`src/rtl/nand2fpga_pkg.sv`:
```
// Shared constants for the 4-way 16-bit write-side demux.
// Channel indices and the default word width used by every file.
package nand2fpga_pkg;

    localparam int WORD_W = 16;
    localparam int NUM_CH = 4;

    localparam int CH_A = 0;
    localparam int CH_B = 1;
    localparam int CH_C = 2;
    localparam int CH_D = 3;

endpackage

```
`src/rtl/dmux4way16_buf_if.sv`:
```
// Producer/consumer bundle for dmux4way16_buf.
// Ports: in, sel, in_valid, in_ready (producer side);
//        a, b, c, d, out_valid, out_ready (four consumer channels).
interface dmux4way16_buf_if
    import nand2fpga_pkg::*;
#(
    parameter int WIDTH = WORD_W
);

    logic [WIDTH-1:0] in;
    logic [1:0]       sel;
    logic             in_valid;
    logic             in_ready;
    logic [WIDTH-1:0] a;
    logic [WIDTH-1:0] b;
    logic [WIDTH-1:0] c;
    logic [WIDTH-1:0] d;
    logic [3:0]       out_valid;
    logic [3:0]       out_ready;

    // The block itself.
    modport slave (
        input  in, sel, in_valid, out_ready,
        output in_ready, a, b, c, d, out_valid
    );

    // Producer plus the four consumers.
    modport master (
        output in, sel, in_valid, out_ready,
        input  in_ready, a, b, c, d, out_valid
    );

endinterface

```
`src/rtl/hold_reg16.sv`:
```
// One-entry valid/ready buffer for a single demux channel.
// Ports: clk, reset, load, data_in, ready_in, data_out, valid_out.
module hold_reg16
    import nand2fpga_pkg::*;
#(
    parameter int WIDTH = WORD_W
) (
    input  logic             clk,
    input  logic             reset,
    input  logic             load,
    input  logic [WIDTH-1:0] data_in,
    input  logic             ready_in,
    output logic [WIDTH-1:0] data_out,
    output logic             valid_out
);

    // A load wins over a drain so a refill in the drain cycle
    // keeps the channel valid with no bubble. Data is not zeroed
    // on drain; consumers qualify it with valid_out.
    always_ff @(posedge clk) begin
        if (reset) begin
            data_out  <= '0;
            valid_out <= 1'b0;
        end else if (load) begin
            data_out  <= data_in;
            valid_out <= 1'b1;
        end else if (ready_in) begin
            valid_out <= 1'b0;
        end
    end

endmodule

```
`src/rtl/dmux4way16_buf.sv`:
```
// Routes one input word to one of four buffered output channels.
// Ports: clk, reset, bus (slave: in/sel/in_valid/in_ready, a..d/out_valid/out_ready).
module dmux4way16_buf
    import nand2fpga_pkg::*;
#(
    parameter int WIDTH = WORD_W
) (
    input  logic             clk,
    input  logic             reset,
    dmux4way16_buf_if.slave  bus
);

    logic [WIDTH-1:0] data [NUM_CH];
    logic [3:0]       valid;
    logic [3:0]       load;
    logic             accept;

    // Readiness looks only at the selected channel, so a full
    // channel elsewhere never stalls the producer.
    assign bus.in_ready = ~valid[bus.sel] | bus.out_ready[bus.sel];
    assign accept       = bus.in_valid & bus.in_ready;

    for (genvar i = 0; i < NUM_CH; i++) begin : g_ch
        assign load[i] = accept & (bus.sel == 2'(i));

        hold_reg16 #(
            .WIDTH (WIDTH)
        ) u_reg (
            .clk       (clk),
            .reset     (reset),
            .load      (load[i]),
            .data_in   (bus.in),
            .ready_in  (bus.out_ready[i]),
            .data_out  (data[i]),
            .valid_out (valid[i])
        );
    end

    assign bus.a         = data[CH_A];
    assign bus.b         = data[CH_B];
    assign bus.c         = data[CH_C];
    assign bus.d         = data[CH_D];
    assign bus.out_valid = valid;

endmodule
```
`src/flat_wrapper.sv`:
```
// flat-port wrapper written by rule: the top's interface ports become plain ports
module dmux4way16_buf_flat import nand2fpga_pkg::*;
#(
    parameter int WIDTH = WORD_W
)
  (clk, reset, bus_in, bus_sel, bus_in_valid, bus_out_ready, bus_in_ready, bus_a, bus_b, bus_c, bus_d, bus_out_valid);
  dmux4way16_buf_if #(.WIDTH(WIDTH)) bus_i ();
  input  logic clk;
  input  logic reset;
  input wire logic [$bits(bus_i.in)-1:0] bus_in;
  input wire logic [$bits(bus_i.sel)-1:0] bus_sel;
  input wire logic [$bits(bus_i.in_valid)-1:0] bus_in_valid;
  input wire logic [$bits(bus_i.out_ready)-1:0] bus_out_ready;
  output wire logic [$bits(bus_i.in_ready)-1:0] bus_in_ready;
  output wire logic [$bits(bus_i.a)-1:0] bus_a;
  output wire logic [$bits(bus_i.b)-1:0] bus_b;
  output wire logic [$bits(bus_i.c)-1:0] bus_c;
  output wire logic [$bits(bus_i.d)-1:0] bus_d;
  output wire logic [$bits(bus_i.out_valid)-1:0] bus_out_valid;
  assign bus_i.in = bus_in;
  assign bus_i.sel = bus_sel;
  assign bus_i.in_valid = bus_in_valid;
  assign bus_i.out_ready = bus_out_ready;
  assign bus_in_ready = bus_i.in_ready;
  assign bus_a = bus_i.a;
  assign bus_b = bus_i.b;
  assign bus_c = bus_i.c;
  assign bus_d = bus_i.d;
  assign bus_out_valid = bus_i.out_valid;
  dmux4way16_buf #(.WIDTH(WIDTH)) u_core (.clk(clk), .reset(reset), .bus(bus_i));
endmodule
```
`config.mk`:
```
export PLATFORM = ihp-sg13g2
export DESIGN_NAME = dmux4way16_buf_flat
export DESIGN_NICKNAME = d
export VERILOG_FILES = /design/src/rtl/nand2fpga_pkg.sv /design/src/rtl/dmux4way16_buf_if.sv /design/src/rtl/hold_reg16.sv /design/src/rtl/dmux4way16_buf.sv /design/src/flat_wrapper.sv
export SDC_FILE = /design/constraint.sdc
export NUM_CORES = 1
export LEC_CHECK = 0
export BUFFER_PORTS_ARGS = -buffer_cell sg13g2_buf_2
export CELL_PAD_IN_SITES_DETAIL_PLACEMENT = 0
export CELL_PAD_IN_SITES_GLOBAL_PLACEMENT = 2
export CORE_ASPECT_RATIO = 1.2
export CORE_MARGIN = 24
export CORE_UTILIZATION = 35
export DETAILED_ROUTE_END_ITERATION = 7
export GPL_ROUTABILITY_DRIVEN = 1
export GPL_TIMING_DRIVEN = 0
export PLACE_DENSITY = 0.92
export SYNTH_ARGS = -nofsm -noshare
export SYNTH_HDL_FRONTEND = slang
export SYNTH_HIERARCHICAL = 1
export SYNTH_SLANG_ARGS = --single-unit
```
`constraint.sdc`:
```
create_clock -name clk -period 1.06 [get_ports clk]
set_input_delay 0.212 -clock clk [delete_from_list [all_inputs] [get_ports clk]]
set_output_delay 0.212 -clock clk [all_outputs]
set_load 0.05 [all_outputs]
```
* Word level (Yosys, flattened, before mapping) *
Index checks and enable logic that the tools add are counted.

word-level totals
  bits of input ports = 25
  register bits = 68
  logic and storage cells = 36
  output and inout bits = 69

cells by class
  equality and inequality tests = 3
  $lt $le $gt $ge = 1
  bitwise operators = 7
  reduce and logical (&&, ||, !) cells = 5
  mux-type cells = 12

operators with widths
  cell                  number
  $mux W1               10
  $reduce_bool A2 Y1    4
  $and A1 B1 Y1         5
  $bmux W1 S2           2
  $eq A2 B2 Y1 const B  2
  $lt A2 B3 Y1 const B  1
  $eq A2 B1 Y1 const B  1
  $logic_not A2 Y1      1
  $not A1 Y1            1
  $or A1 B1 Y1          1

* Longest topological paths before layout *
Gate-level depths: netlist (run 1).

  depth in word-level cells = 7
  mapped depth = 5
  depth with buffers taken out = 4

* Modules after synthesis *
The synthesis (run 1) kept the hierarchy.

by module, submodules not included
  module          cells each  area each (sq um)  instances
  hold_reg16      74          1,418.9            4
  dmux4way16_buf  11          147.0              1

* Worst setup path before layout (run 1) *
OpenSTA, ideal clock, no wires.

  kind = flip-flop to flip-flop
  from = register u_core.g_ch[3].u_reg.valid_out
  to = register u_core.g_ch[3].u_reg.data_out[10]
  cell stages (with the launch flop) = 6
  library setup time = 0.121 ns
  path buffers = 1
  slack = 0.061 ns
  data required time = 0.939 ns
  data arrival time = 0.878 ns
  path through = dfrbpq_1 -> nand2b_1 -> and4_1 -> buf_4 -> nand2_1 -> a21oi_2

between the ends
  cells in the longest elaborated chain, start to end = 6

ends and longest elaborated chain
  item                           line                  source
  start: declaration             hold_reg16.sv:14      output logic valid_out
  start signal: assignment       hold_reg16.sv:23      valid_out <= 1'b0;
  start signal: assignment       hold_reg16.sv:26      valid_out <= 1'b1;
  start signal: assignment       hold_reg16.sv:28      valid_out <= 1'b0;
  $bmux W1 S2                    dmux4way16_buf.sv:20  assign bus.in_ready = ~valid[bus.sel] | bus.out_ready[bus.sel];
  $mux W1 (implied by the code)  dmux4way16_buf.sv:20
  $not A1 Y1                     dmux4way16_buf.sv:20
  $or A1 B1 Y1                   dmux4way16_buf.sv:20
  $and A1 B1 Y1                  dmux4way16_buf.sv:21  assign accept = bus.in_valid & bus.in_ready;
  $and A1 B1 Y1                  dmux4way16_buf.sv:24  assign load[i] = accept & (bus.sel == 2'(i));
  named net u_core.load[3]       dmux4way16_buf.sv:15  logic [3:0] load;
  end signal: assignment         hold_reg16.sv:25      data_out <= data_in;
  end: declaration               hold_reg16.sv:13      output logic [WIDTH-1:0] data_out,

The timed path passes the listed nets, and every way through them passes these cells. The select of a mux whose other input is x is not followed.
A chain may end at the register's enable or synchronous reset.

* Final worst setup path (run 1) *
  from = register u_core.g_ch[0].u_reg.valid_out
  to = output bus_in_ready

between the ends
  cells in the longest elaborated chain, start to end = 4

ends and longest elaborated chain
  item                           line                  source
  start: declaration             hold_reg16.sv:14
  start signal: assignment       hold_reg16.sv:23
  start signal: assignment       hold_reg16.sv:26
  start signal: assignment       hold_reg16.sv:28
  $bmux W1 S2                    dmux4way16_buf.sv:20
  $mux W1 (implied by the code)  dmux4way16_buf.sv:20
  $not A1 Y1                     dmux4way16_buf.sv:20
  $or A1 B1 Y1                   dmux4way16_buf.sv:20
  end: declaration               flat_wrapper.sv:14    output wire logic [$bits(bus_i.in_ready)-1:0] bus_in_ready;

Every way passes these cells. The select of a mux whose other input is x is not followed.

==> out/results.txt, run 1 <==
Fin crit period: 1.17 ns
Post-Place Worst Slack: -0.224 ns
Post-DP Area: 7240 µm²
Largest net degree at the start of global routing: 17
Routability cong.: 0.553
Failing checks: fanout limit, setup timing
Crit path max fanout: 2
Maxcap violations: 0
NumNets Final: 537
Worst slew pin tran: 0.267 ns
Multi-input logic area: 2070 µm²
CTS hold repair buffers: 0
Final hold vios: 0
Unrepaired setup endpoints after global routing: true
Setup Skew: 0.00557 ns
Ant diodes: 0
Overall routing resource usage: 5.95%
Syn-to-layout area delta: 37.1%
Critical path required time: 0.85 ns
CTS Buffer Depth: 2
Well-Tap Cells: 0
H-tree depth: 4
Post-synth cell types: 13
Power density cells: 764 nW/µm²
CP bufs+invs: 1
Buffers added on ports: 92
Top-area cell type share of the netlist area: 57.2%
Critical Path Start Type: flop
Total grt overflow: 0
Leak: 545 nW
DRT iter0 DRCs: 121
First-pass GRT wire length: 20.2 mm
Worst Setup Path Type: flop to primary output
Max Clk Rate: 858 MHz
Slowest-stage cell, CP: mux4_1
Crit share post-route: 110%
Routed WL: 13.6 mm
Critical Path End Type: primary output
DRT antenna net count: 0
Final instance area: 7990 µm²
Io pins: 94
Final WS setup: -0.106 ns
Core ar.: 16000 µm²
Dominant cell type by area after synthesis: dfrbpq_1
Initial core utilization: 36.4%
Vias in the first global route: 2763
Worst skew pair latency: 0.34 ns
CTS tree: built
Max-fanout violation count: 1
Vias per inst: 4.85
Syn. warnings: 8
Reg area: 3330 µm²
Clock sinks: 68
Status: complete, but fails checks
Share of cells above drive strength 1: 36.8%
Die area: 31400 µm²
Syn_area_per_cell: 19.0 µm²
Die Wd: 166 µm
Cell family with most CP delay: multiplexers
Slew Limit Fails: 0
Critical-path cell list: nand2b_1 > mux4_1 > buf_8
Final HPWL DP: 10.8 mm
Root Driver: buf_4
Register area share after synthesis: 57.2%
Maximum vdd drop: 0.00870 V
DRC: 0
Critical Path Max Stage Delay: 0.23 ns
Pre-antenna DRT Iters: 4
Initial antenna violation count: 0
Setup slack, reg-to-reg: 0.05 ns
Seq cells post-synth: 68
Synth area leaders: dfrbpq_1, nand2b_1, a21oi_2
CTS Buf Count: 17
CP arrival: 0.95 ns
Synth Cell Area: 5820 µm²
Min-delay worst type: input port to flop
Vert. Die Dim: 189 µm
Wirelength per Cell: 26.0 µm
Routed via count: 2530
Num rows: 36
CTS clk-pin slew, worst paths: 0.03 ns
# setup viols final: 1
Fillers: 963
Post-Syn Instances: 307
Max-slew headroom: 89.4%
[through the flow]
step | power [mW] | instances | setup TNS [ns] | hold slack [ns] | utilization (%)
2_1_floorplan | 3.99 | 371 | 0 | 0.314 | -
3_3_place_gp | 4.15 | 463 | -0.296 | 0.288 | 44.5
3_5_place_dp | 4.17 | 479 | -9.55 | 0.293 | 45.2
4_1_cts | 6.12 | 509 | -0.121 | 0.0240 | 48.4
5_1_grt | 6.33 | 522 | -0.168 | 0.00512 | 49.9
6_report | 6.10 | 522 | -0.106 | 0.0397 | 49.9
[layout by cell type (no fill, tap or decap), types with 5 or more instances in the layout]
| cell type | count |
|---|---|
| a21oi_1 | 29 |
| a21oi_2 | 39 |
| buf_1 | 18 |
| buf_2 | 93 |
| buf_4 | 13 |
| buf_8 | 35 |
| dfrbpq_1 | 66 |
| inv_1 | 17 |
| nand2_1 | 59 |
| nand2_2 | 5 |
| nand2b_1 | 72 |
| tiehi | 68 |
[logic make-up after synthesis]
| kind of cell | count (synthesis) | synth area share (%) |
|---|---|---|
| AND/OR/NAND/NOR | 140 | 20.2 |
| AO/OA/AOI/OAI | 68 | 14.0 |
| flip-flops | 68 | 57.2 |
| buffers and inverters | 26 | 7.45 |
| other | 4 | 0.499 |
| multiplexers | 1 | 0.654 |
[registers in the layout (all words and copies together), names as in the netlist]
register and cells:
u_core/g_ch.u_reg/data_out 64, u_core/g_ch.u_reg/valid_out 4
[metal layers]
| layer | wire, µm | up-vias | GRT usage, % |
|---|---|---|---|
| Metal2 | 7440 | 1111 | 14.6 |
| Metal5 | 0 | - | 0 |
| Metal1 | - | 1405 | - |
| Metal3 | 6060 | 14 | 9.66 |
| Metal4 | 89 | 0 | 0.0988 |
[layout make-up]
cell class                 instances  share of cell area, %
buffer                            20                   5.34
clock buffer                      17                   4.91
clock inverter                    12                  0.818
inverter                           6                  0.432
multi-input combinational        209                   25.9
sequential                        68                   41.8
tie                               68                   6.18
timing repair buffer             122                   14.7
[worst paths after layout]
check / from / endpoint / cells past startpoint
setup / recovery: u_core/g_ch[0].u_reg/valid_out / bus_in_ready / 3
hold / removal: reset / u_core/g_ch[3].u_reg/data_out[1] / 2
setup reg to reg: u_core/g_ch[2].u_reg/valid_out / u_core/g_ch[2].u_reg/data_out[12] / 6
hold reg to reg: u_core/g_ch[0].u_reg/data_out[15] / u_core/g_ch[0].u_reg/data_out[15] / 2
[timing repair]
action                     CTS  global route
cloned                       0             0
gates resized for setup     17            26
setup buffers                1            13
pin swaps                    1             3
setup endpoints to repair   56            46
[where the power goes]
part           total, mW  internal [mW]  switching (mW)
Sequential          3.60           3.57          0.0254
Clock               1.93           1.17           0.763
Combinational      0.570          0.224           0.346
[synth_stat cells, drive strengths merged]
library cell,n
nand2b,72
and4,4
nand2,64
mux4,1
tiehi,4
inv,6
a21oi,68
buf,20
dfrbpq,68
No activity file was read; power rests on OpenSTA's default activity.
==> run 2, diff against run 1 <==
--- a/config.mk
+++ b/config.mk
@@ -6,15 +6,16 @@
 export NUM_CORES = 1
 export LEC_CHECK = 0
 export BUFFER_PORTS_ARGS = -buffer_cell sg13g2_buf_2
+export CAP_MARGIN = 20
 export CELL_PAD_IN_SITES_DETAIL_PLACEMENT = 0
 export CELL_PAD_IN_SITES_GLOBAL_PLACEMENT = 2
 export CORE_ASPECT_RATIO = 1.2
 export CORE_MARGIN = 24
-export CORE_UTILIZATION = 35
+export CORE_UTILIZATION = 28
 export DETAILED_ROUTE_END_ITERATION = 7
 export GPL_ROUTABILITY_DRIVEN = 1
 export GPL_TIMING_DRIVEN = 0
-export PLACE_DENSITY = 0.92
+export PLACE_DENSITY = 0.78
 export SYNTH_ARGS = -nofsm -noshare
 export SYNTH_HDL_FRONTEND = slang
 export SYNTH_HIERARCHICAL = 1
==> constraint.sdc (replaced) <==
create_clock -name clk -period 1.06 [get_ports clk]
set_input_delay 0.212 -clock clk [delete_from_list [all_inputs] [get_ports clk]]
set_output_delay 0.212 -clock clk [all_outputs]
set_load 0.005 [all_outputs]
==> run 2 against run 1 <==
  * The flow finishes with violations (fanout limit)
  * Clock power rose by 68%
  * Critical path depth unchanged
  * Die area is 18% higher
  * Worst setup slack improved by 0.11 ns
  * Non-clock buffer count fell by 4
  * Sequential share of layout area shrank 1.1 points
  * Clock skew down 0.0037 ns
  * Register-to-register slack improved by 0.02 ns
  * Global-route usage is 0.62 points lower
  * Hold slack gained 0.041 ns
  * Critical endpoint unchanged
  * Largest power group unchanged
==> out/results.txt, run 2 (synthesis gave the netlist of run 1 again) <==
Status: complete, but fails checks
Failing checks: fanout limit
Num rows: 41 (+14%)
DRT iter0 DRCs: 73 (-40%)
Total grt overflow: 0 (unchanged)
CTS clk-pin slew, worst paths: 0.03 ns (about the same)
Commonest non-fill, non-tap cell in the layout: buf_2
CTS tree: built
CP arrival: 0.84 ns (-0.11 ns)
Vias per inst: 4.87 (+0.49%)
Maxcap violations: 0 (unchanged)
Clock sinks: 68 (unchanged)
Power density cells: 885 nW/µm² (+16%)
NumNets Final: 533 (-0.74%)
First-pass GRT wire length: 20.9 mm (+3.3%)
Die Wd: 180 µm (+8.4%)
Placed Cells: 479 (unchanged)
Final HPWL DP: 11.4 mm (+5.2%)
Top flop regs: u_core/g_ch.u_reg/data_out: 64 flops, u_core/g_ch.u_reg/valid_out: 4 flops
Wirelength per Cell: 27.3 µm (+4.9%)
Fillers: 1293 (+34%)
TNS Setup: 0 ns (+0.106 ns)
Routability cong.: 0.543 (-1.9%)
Critical Path End Type: primary output
Biggest register: u_core/g_ch.u_reg/data_out
Routed via count: 2523 (-0.28%)
Fin crit period: 1.05 ns (-0.114 ns)
Max-fanout violation count: 1 (unchanged)
Unrepaired setup endpoints after global routing: true
DRT antenna net count: 0 (unchanged)
Maximum vdd drop: 0.0160 V (+84%)
Layout Utilization: 40.3% (-9.6 points)
Final WS setup: 0.00832 ns (+0.114 ns)
Overall routing resource usage: 5.33% (-0.62 points)
Initial antenna violation count: 0 (unchanged)
Most frequent cells in the layout: buf_2, nand2b_1, tiehi, nand2_1, dfrbpq_1
Critical path required time: 0.85 ns (about the same)
Worst skew pair latency: 0.29 ns (-0.05 ns)
Fin cells: 518 (-0.77%)
Post-DP Area: 7240 µm² (unchanged)
Final hold vios: 0 (unchanged)
Worst Setup Path Type: flop to primary output
Vias in the first global route: 2850 (+3.1%)
Syn-to-layout area delta: 41.1%
Critical Path Start Type: flop
Ant diodes: 0 (unchanged)
Max-slew headroom: 89.4% (about the same)
CTS Buf Count: 17 (unchanged)
Max reg flops: 64 (unchanged)
Vert. Die Dim: 206 µm (+8.8%)
Die area: 37000 µm² (+18%)
Min-delay worst type: input port to flop
Core ar.: 20400 µm² (+27%)
Setup Skew: 0.00191 ns (-0.00366 ns)
Io pins: 94 (unchanged)
Slew Limit Fails: 0 (unchanged)
Post-Place Worst Slack: -0.222 ns (+0.00195 ns)
Largest net degree at the start of global routing: 17 (unchanged)
Crit share post-route: 99.2% (-11 points)
H-tree depth: 4 (unchanged)
Setup slack, reg-to-reg: 0.07 ns (+0.02 ns)
Root Driver: buf_8
Share of cells above drive strength 1: 35.9% (-0.87 points)
Leak: 813 nW (+49%)
Well-Tap Cells: 0 (unchanged)
Buffers added on ports: 92 (unchanged)
# setup viols final: 0 (-1)
Max Clk Rate: 951 MHz (+11%)
Pre-antenna DRT Iters: 4 (unchanged)
DRC: 0 (unchanged)
Worst slew pin tran: 0.266 ns (-0.00142 ns)
CTS hold repair buffers: 0 (unchanged)
Final instance area: 8220 µm² (+2.9%)
CTS Buffer Depth: 2 (unchanged)
Initial core utilization: 28.6% (-7.8 points)
Routed WL: 14.1 mm (+4.1%)
Crit path max fanout: 3 (+1)
==> run 2: cell types whose count changed in the layout (fill, tap and decap cells not counted), sizes merged <==
cell and change:
buf -4
==> run 2: routing by layer <==
metal   vias to the layer above  track usage [%]  wire (µm)
Metal1                     1402                -          -
Metal2                     1119             12.8       7560
Metal3                        2             8.91       6590
Metal4                        0                0          1
Metal5                        -                0          0
==> run 2: worst max-delay path, cell delays in order (launching register included) <==
cell,delay [ns]
dfrbpq_2,0.19
nand2b_1,0.08
mux4_1,0.20
buf_2,0.08
==> run 2: report_power, final <==
part,switching (mW),internal [mW],total [mW]
logic,0.210,0.209,0.420
registers,0.0261,3.58,3.61
clock network,0.953,2.29,3.24
==> run 2: cell type report <==
type                       instances  area (µm²)  area share [%]
sequential                        68        3340            40.6
multi-input combinational        209        2030            24.8
timing repair buffer             118        1080            13.2
inverter                           6        34.5           0.420
clock buffer                      17         749            9.12
buffer                            20         417            5.08
tie                               68         494            6.01
clock inverter                    12        65.3           0.795
==> run 2: stage by stage <==
stage	hold slack, ns	total power, mW
floorplan	0.286	3.86
global placement	0.288	4.03
detailed placement	0.289	4.04
CTS	0.0667	7.33
global route	0.0641	7.51
finish	0.0810	7.27
==> run 2: worst paths after layout <==
kind	startpoint	to	cells after the start
worst max-delay path	u_core/g_ch[2].u_reg/valid_out	bus_in_ready	3
worst max register to register	u_core/g_ch[2].u_reg/valid_out	u_core/g_ch[2].u_reg/data_out[8]	6
worst min-delay path	reset	u_core/g_ch[2].u_reg/data_out[13]	2
worst min register to register	u_core/g_ch[1].u_reg/data_out[3]	u_core/g_ch[1].u_reg/data_out[3]	2
==> run 2: timing repair <==
item | CTS | global route
setup buffers | 3 | 7
hold endpoints to repair | 0 | 0
resized for setup | 16 | 12
endpoints found under the setup margin | 55 | 46
pin swaps | 1 | 2
